## src/rtl/sig_dump_monitor.sv

```systemverilog
// Signature-window monitor on the data-memory request port: decodes stop,
// trap and per-channel dump writes, queues dump records in a first-word
// fall-through FIFO and sequences run -> drain -> done.
// Window map: +0x00 stop, +0x08 trap, +0x10 + 8*c dump channel c.
module sig_dump_monitor #(
  parameter int unsigned ADDR_W       = 64,
  parameter int unsigned DATA_W       = 64,
  parameter logic [63:0] SIG_BASE     = 64'h0,
  parameter int unsigned NUM_CH       = 3,
  parameter int unsigned FIFO_DEPTH   = 8,
  parameter int unsigned DRAIN_CYCLES = 50,
  parameter int unsigned IDX_W        = 16,
  parameter int unsigned CNT_W        = 32,
  localparam int unsigned STRB_W      = DATA_W / 8
) (
  input  logic              clk_i,
  input  logic              rst_i,
  input  logic              mem_req_i,
  input  logic              mem_we_i,
  input  logic [ADDR_W-1:0] mem_addr_i,
  input  logic [DATA_W-1:0] mem_wdata_i,
  input  logic [STRB_W-1:0] mem_strb_i,
  input  logic [DATA_W-1:0] mem_wdata_t0_i,
  input  logic [CNT_W-1:0]  simlen_i,
  input  logic              stop_on_trap_i,
  output logic              dump_valid_o,
  input  logic              dump_ready_i,
  output logic [2:0]        dump_ch_o,
  output logic [IDX_W-1:0]  dump_idx_o,
  output logic [DATA_W-1:0] dump_data_o,
  output logic [DATA_W-1:0] dump_taint_o,
  output logic              done_o,
  output logic [1:0]        done_cause_o,
  output logic [CNT_W-1:0]  cycle_cnt_o,
  output logic [7:0]        trap_cnt_o,
  output logic [7:0]        drop_cnt_o,
  output logic              strb_err_o
);

  localparam int unsigned AW         = $clog2(FIFO_DEPTH);
  localparam int unsigned PTR_W      = AW + 1;
  localparam int unsigned DRN_W      = (DRAIN_CYCLES > 1) ? $clog2(DRAIN_CYCLES) : 1;
  localparam int unsigned DRAIN_LOAD = (DRAIN_CYCLES > 0) ? DRAIN_CYCLES - 1 : 0;

  typedef enum logic [1:0] {ST_RUN, ST_DRAIN, ST_DONE} state_e;

  state_e             state_q, state_d;
  logic [DRN_W-1:0]   drn_q, drn_d;
  logic [1:0]         cause_q, cause_d;
  logic               done_q, done_d;
  logic [CNT_W-1:0]   cyc_q, cyc_d;
  logic [7:0]         trap_q, trap_d;
  logic [7:0]         drop_q, drop_d;
  logic               strb_err_q, strb_err_d;
  logic [IDX_W-1:0]   idx_q [NUM_CH];
  logic [IDX_W-1:0]   idx_d [NUM_CH];

  logic [2:0]         mem_ch_q    [FIFO_DEPTH];
  logic [IDX_W-1:0]   mem_idx_q   [FIFO_DEPTH];
  logic [DATA_W-1:0]  mem_data_q  [FIFO_DEPTH];
  logic [DATA_W-1:0]  mem_taint_q [FIFO_DEPTH];
  logic [PTR_W-1:0]   wr_ptr_q, rd_ptr_q;

  logic [ADDR_W-1:0]  off;
  logic               wr_c, stop_hit, trap_hit, ch_hit, simlen_hit;
  logic [2:0]         rec_ch;
  logic [IDX_W-1:0]   rec_idx;
  logic               push, pop, full, empty;

  assign empty = (wr_ptr_q == rd_ptr_q);
  assign full  = (wr_ptr_q[AW] != rd_ptr_q[AW]) && (wr_ptr_q[AW-1:0] == rd_ptr_q[AW-1:0]);
  assign pop   = dump_valid_o & dump_ready_i;

  assign dump_valid_o = !empty;
  assign dump_ch_o    = mem_ch_q[rd_ptr_q[AW-1:0]];
  assign dump_idx_o   = mem_idx_q[rd_ptr_q[AW-1:0]];
  assign dump_data_o  = mem_data_q[rd_ptr_q[AW-1:0]];
  assign dump_taint_o = mem_taint_q[rd_ptr_q[AW-1:0]];

  assign done_o       = done_q;
  assign done_cause_o = cause_q;
  assign cycle_cnt_o  = cyc_q;
  assign trap_cnt_o   = trap_q;
  assign drop_cnt_o   = drop_q;
  assign strb_err_o   = strb_err_q;

  // Address decode, run/drain/done sequencing, counters and record capture.
  always_comb begin
    state_d    = state_q;
    drn_d      = drn_q;
    cause_d    = cause_q;
    cyc_d      = cyc_q;
    trap_d     = trap_q;
    drop_d     = drop_q;
    strb_err_d = strb_err_q;
    idx_d      = idx_q;
    push       = 1'b0;
    ch_hit     = 1'b0;
    rec_ch     = 3'd0;
    rec_idx    = '0;

    off        = mem_addr_i - ADDR_W'(SIG_BASE);
    wr_c       = mem_req_i & mem_we_i;
    stop_hit   = wr_c && (off == ADDR_W'(0));
    trap_hit   = wr_c && (off == ADDR_W'(8));
    simlen_hit = (simlen_i != '0) && (cyc_q == simlen_i - CNT_W'(1));

    for (int c = 0; c < int'(NUM_CH); c++) begin
      if (wr_c && (off == ADDR_W'(16 + 8 * c))) begin
        ch_hit  = 1'b1;
        rec_ch  = 3'(c);
        rec_idx = idx_q[c];
        if (state_q == ST_RUN) idx_d[c] = idx_q[c] + IDX_W'(1);
      end
    end

    case (state_q)
      ST_RUN: begin
        if (simlen_hit) begin
          state_d = ST_DONE;
          cause_d = 2'd3;
        end else if (stop_hit || (trap_hit && stop_on_trap_i)) begin
          cause_d = stop_hit ? 2'd1 : 2'd2;
          if (DRAIN_CYCLES == 0) begin
            state_d = ST_DONE;
          end else begin
            state_d = ST_DRAIN;
            drn_d   = DRN_W'(DRAIN_LOAD);
          end
        end
      end
      ST_DRAIN: begin
        if (simlen_hit || (drn_q == '0)) state_d = ST_DONE;
        else                             drn_d   = drn_q - DRN_W'(1);
      end
      default: ;
    endcase

    // The count freezes on the value held when the sequence finishes.
    if ((state_q != ST_DONE) && (state_d != ST_DONE)) cyc_d = cyc_q + CNT_W'(1);

    if (trap_hit && (trap_q != 8'hFF)) trap_d = trap_q + 8'd1;

    // Full is judged on the registered state; a same-cycle pop does not make room.
    if ((state_q == ST_RUN) && ch_hit) begin
      if (mem_strb_i != '1) strb_err_d = 1'b1;
      if (full) begin
        if (drop_q != 8'hFF) drop_d = drop_q + 8'd1;
      end else begin
        push = 1'b1;
      end
    end

    done_d = (state_d == ST_DONE);
  end

  // State, counters and FIFO storage with synchronous reset.
  always_ff @(posedge clk_i) begin
    if (rst_i) begin
      state_q    <= ST_RUN;
      drn_q      <= '0;
      cause_q    <= 2'd0;
      done_q     <= 1'b0;
      cyc_q      <= '0;
      trap_q     <= 8'd0;
      drop_q     <= 8'd0;
      strb_err_q <= 1'b0;
      wr_ptr_q   <= '0;
      rd_ptr_q   <= '0;
      for (int c = 0; c < int'(NUM_CH); c++) idx_q[c] <= '0;
      for (int i = 0; i < int'(FIFO_DEPTH); i++) begin
        mem_ch_q[i]    <= 3'd0;
        mem_idx_q[i]   <= '0;
        mem_data_q[i]  <= '0;
        mem_taint_q[i] <= '0;
      end
    end else begin
      state_q    <= state_d;
      drn_q      <= drn_d;
      cause_q    <= cause_d;
      done_q     <= done_d;
      cyc_q      <= cyc_d;
      trap_q     <= trap_d;
      drop_q     <= drop_d;
      strb_err_q <= strb_err_d;
      idx_q      <= idx_d;
      if (push) begin
        mem_ch_q[wr_ptr_q[AW-1:0]]    <= rec_ch;
        mem_idx_q[wr_ptr_q[AW-1:0]]   <= rec_idx;
        mem_data_q[wr_ptr_q[AW-1:0]]  <= mem_wdata_i;
        mem_taint_q[wr_ptr_q[AW-1:0]] <= mem_wdata_t0_i;
        wr_ptr_q                      <= wr_ptr_q + PTR_W'(1);
      end
      if (pop) rd_ptr_q <= rd_ptr_q + PTR_W'(1);
    end
  end

endmodule

```

## config.mk

```make
export PLATFORM = ihp-sg13g2
export DESIGN_NAME = sig_dump_monitor
export DESIGN_NICKNAME = d
export VERILOG_FILES = /design/src/rtl/sig_dump_monitor.sv
export SDC_FILE = /design/constraint.sdc
export NUM_CORES = 2
export LEC_CHECK = 0
export BUFFER_PORTS_ARGS = -buffer_cell sg13g2_buf_4
export CORE_ASPECT_RATIO = 1.25
export CORE_UTILIZATION = 39
export DETAILED_ROUTE_END_ITERATION = 12
export HOLD_SLACK_MARGIN = 0.06
export PLACE_DENSITY = 0.67
export SYNTH_ARGS = -nofsm -noshare
export SYNTH_HDL_FRONTEND = slang
export SYNTH_SLANG_ARGS = --single-unit
```

## constraint.sdc

```tcl
create_clock -name clk_i -period 2.6 [get_ports clk_i]
set_clock_uncertainty 0.15 [all_clocks]
set_input_delay 0.39 -clock clk_i [delete_from_list [all_inputs] [get_ports clk_i]]
set_output_delay 0.39 -clock clk_i [all_outputs]
set_load 0.03 [all_outputs]
```

==> run summary <==
The flow ran to the end, but the final reports show violations. Of the available clock period, the critical path in the final layout requires 0.9469. The row count is 162. Counting flops and latches in the post-synthesis netlist gives 1287. Measured in cells, the most critical reg-to-reg path has a length of 10. After synthesis, the largest family of logic cells by area is simple AND/OR/NAND/NOR gates. The largest buffer count on any clock path came out at 4.

After synthesis, the share of cell area in mux cells is 0.1196. The launching instance or port of the critical path is mem_addr_i[5]. Summed over all nets, the half-perimeter wirelength after detailed placement is 193100 microns.

The clock buffer count from CTS is 210. The headroom to the max-slew limit came out at 0.7128. Across the run, the number of max-cap violations was 0. The global placer's final weighted congestion came out at 0.5784. The type of element launching the critical path is an input port. The total leakage power came out at 10.59 uW.

The net switching power figure came out at 6823 uW. The number of warning messages in the yosys log is 1. The number of different library cells in the post-synthesis netlist is 36. Summed over all layers, the routed wires come to 251100 microns. Of the total power, combinational logic draws 0.025. The via count of the first global-routing pass was 51678. The synthesized-area fraction occupied by ao, oa, aoi and oai cells came out at 0.1046.

In the routed design, unresolved DRC markers number 0. The H-tree depth reported by CTS is 5. The starting utilization of the core area is 0.3917.

In this run the power density over the cells is 309.6 nW/um^2. The worst endpoint required time is 2.75 ns. The final reports fail on max-fanout violations. The clock share of power is 0.390. The area added between synthesis and finish came out at 25.69%. The flop-to-flop setup slack is 0.29 ns.

The share of total power dissipated in sequential elements is 0.585. The mapped cell area came out at 117900 sq um. The total count of hold-check failures in the final report is 0. The total overflow left after global routing is 0. The arrival time at the worst endpoint is 2.62 ns. The launch instance of the worst min-delay path is mem_idx_q[3][5]. Of the cells placed in the final design, the portion with a size suffix greater than 1 is 0.1317. TritonCTS built the clock tree. The achievable frequency is 406.2 MHz. The die width came out at 526.8 microns.

The instance count after placement with tap cells included came out at 8231. The sum of negative setup slack is 0 ns. The xor/xnor cell area share of the yosys netlist is 0.01243.

Entering global routing, the biggest net connects 17 pins. The finished layout holds 8581 standard cells, fillers aside. Across the placement rows, the number of tap cells is 0. CTS saw 1287 sinks.

The buffer count from post-CTS setup fixing is 0. The clock tree root buffer cell is buf_16. A synthesized cell averages 18.54 sq um.

The die is 649.7 microns tall. The source-to-sink clock delay at the later pin of the worst-skew pair is 0.44 ns. The post-route minimum period is 2.462 ns. The worst-path maximum fanout is 8. The worst setup path is captured at a flop. During I/O placement, the number of pins put on the boundary was 438.

The via-per-instance ratio is 5.825. The worst reg2reg path startpoint is cycle_cnt_o[2]. The global-route usage over all layers is 0.09247.

The highest ir drop seen on vdd is 22.77 mV. The average wire length per cell after detail routing is 29.26 microns. The worst hold-check path type is flop to flop.

The count of buffers inserted at the top-level ports is 436. The transition at the pin with the smallest max-transition slack came out at 0.7201 ns. The number of max-slew violations in the final report came to 0. The vias after detailed routing is 49988. Setup violations remaining at the end of the flow were counted as 0. The finished layout cell area is 148200 sq um. The detailed-routing iteration count for the pre-antenna-repair pass came out at 5. Clock-pin slew was measured on the worst setup and hold paths at 0.02 ns. The dominant synthesized flop cell is dfrbpq_1. The critical path in this run is classified as input port to flop. The standard cell core area is 301000 sq um. Setup repair after global routing could not meet its margin everywhere. Leaving out fill and tap cells, the most frequent cell in the layout is nand2_1. The initial antenna violation count is 4.

The max-fanout violation count came out at 1. The final net count is 8818. The post-synthesis instance total is 6360. The share of the yosys chip area belonging to registers is 0.5348. The detailed router finished its first iteration with 2319 violations. Summing all placed instances gives a cell area of 136300 sq um. The post-synthesis simple-gate area fraction is 0.1417. In the layout the commonest cells are 1636 x nand2_1, 1287 x dfrbpq_1, 1287 x tiehi, 955 x o21ai_1, 522 x buf_4. The hold path depth came out at 2. The cell-internal power is 39050 uW. The area of the die is 342300 sq um. The count of antenna-violating nets left after detailed routing is 0. The first-pass GRT wire length is 380400 microns. Of the total power, the share spent switching nets is 0.1487.
-- worst paths after layout --
| path | to |
|---|---|
| setup reg to reg | cycle_cnt_o[31] |
| hold / removal | mem_idx_q[3][5] |
| hold reg to reg | mem_idx_q[3][5] |
| setup / recovery | mem_data_q[4][24] |
-- worst max-delay path, cell delays in order --
cell and delay [ns]:
dlygate4sd3_1 0.37, buf_4 0.11, nand2_1 0.09, or4_1 0.24, a21oi_2 0.10, nand2b_1 0.08
buf_4 0.10, nor2_1 0.08, buf_2 0.11, and2_1 0.13, buf_8 0.13, buf_8 0.10
buf_1 0.27, buf_2 0.19, nand2_1 0.07, o21ai_1 0.04
-- logic make-up after synthesis --
| kind of cell | count (synthesis) |
|---|---|
| and+or+nand+nor | 2145 |
| AOI/OAI and AO/OA | 1295 |
| DFF | 1287 |
| buffers and inverters | 1074 |
| muxes | 456 |
| xor gates and xnor gates | 101 |
| other | 2 |
-- power groups by stage --
stage,Sequential (uW),Combinational (uW),Clock (uW)
6_report,26800,1130,17900
5_1_grt,26800,1250,18800
4_1_cts,26800,1100,18000
3_5_place_dp,27100,956,0
3_3_place_gp,27100,951,0
2_1_floorplan,27100,548,0
-- synth_stat cells (all sizes together), types with 12 or more instances --
cell type | n | share of area
nand2 | 1636 | 0.10
dfrbpq | 1287 | 0.53
o21ai | 955 | 0.073
buf | 766 | 0.073
inv | 308 | 0.014
mux4 | 292 | 0.094
a22oi | 268 | 0.025
mux2 | 164 | 0.025
nand3 | 140 | 0.011
nor2 | 136 | 0.0084
xnor2 | 61 | 0.0075
a21oi | 53 | 0.0041
nor3 | 41 | 0.0035
nor4 | 40 | 0.0042
xor2 | 40 | 0.0049
and2 | 31 | 0.0024
or3 | 28 | 0.0030
nand4 | 26 | 0.0024
a221oi | 19 | 0.0023
nor2b | 19 | 0.0015
nand2b | 12 | 0.00092
-- repair_timing --
action	CTS	global route
endpoints found under the setup margin	16	65
cloned	0	0
hold buffers	138	0
resized for setup	4	21
endpoints found under the hold margin	1036	0
-- registers in the layout, summed over array words and instances (netlist names), named ones only --
register / count
done_o: 1
wr_ptr_q: 4
drop_cnt_o: 8
cycle_cnt_o: 32
drn_q: 6
mem_taint_q: 512
idx_q: 48
mem_data_q: 512
mem_ch_q: 16
mem_idx_q: 128
trap_cnt_o: 8
done_cause_o: 2
state_q: 2
rd_ptr_q: 4
strb_err_o: 1
-- cell type report --
| cell class | count | area, sq um |
|---|---|---|
| clock buffer | 211 | 9571 |
| tie | 1288 | 9348 |
| multi-input combinational | 3997 | 44630 |
| fill | 16570 | 152800 |
| inverter | 308 | 1677 |
| timing repair buffer | 1488 | 19910 |
| clock inverter | 1 | 5.443 |
| sequential | 1287 | 63050 |
| antenna | 1 | 5.443 |
-- metrics by stage --
step / hold WS, ns / util / power [uW] / setup WS [ns]
finish: 0.1331 / 0.4924 / 45880 / 0.1380
global route: 0.1355 / 0.4924 / 46840 / -0.001351
CTS: 0.07601 / 0.4921 / 45970 / 0.0001568
detailed placement: 0.1295 / 0.4528 / 28010 / -0.6896
global placement: 0.1220 / 0.4525 / 28000 / -0.1536
floorplan: 0.1123 / - / 27600 / 0.001784
-- metal layers --
layer	share of wire	wire length [microns]	vias to the layer above	global-route usage
Metal1	-	-	26056	-
Metal2	0.54	136100	22969	0.2306
Metal3	0.43	108300	959	0.1448
Metal4	0.027	6655	4	0.002221
Metal5	0.000096	24	-	0
Power figures use the tool's default switching activity.
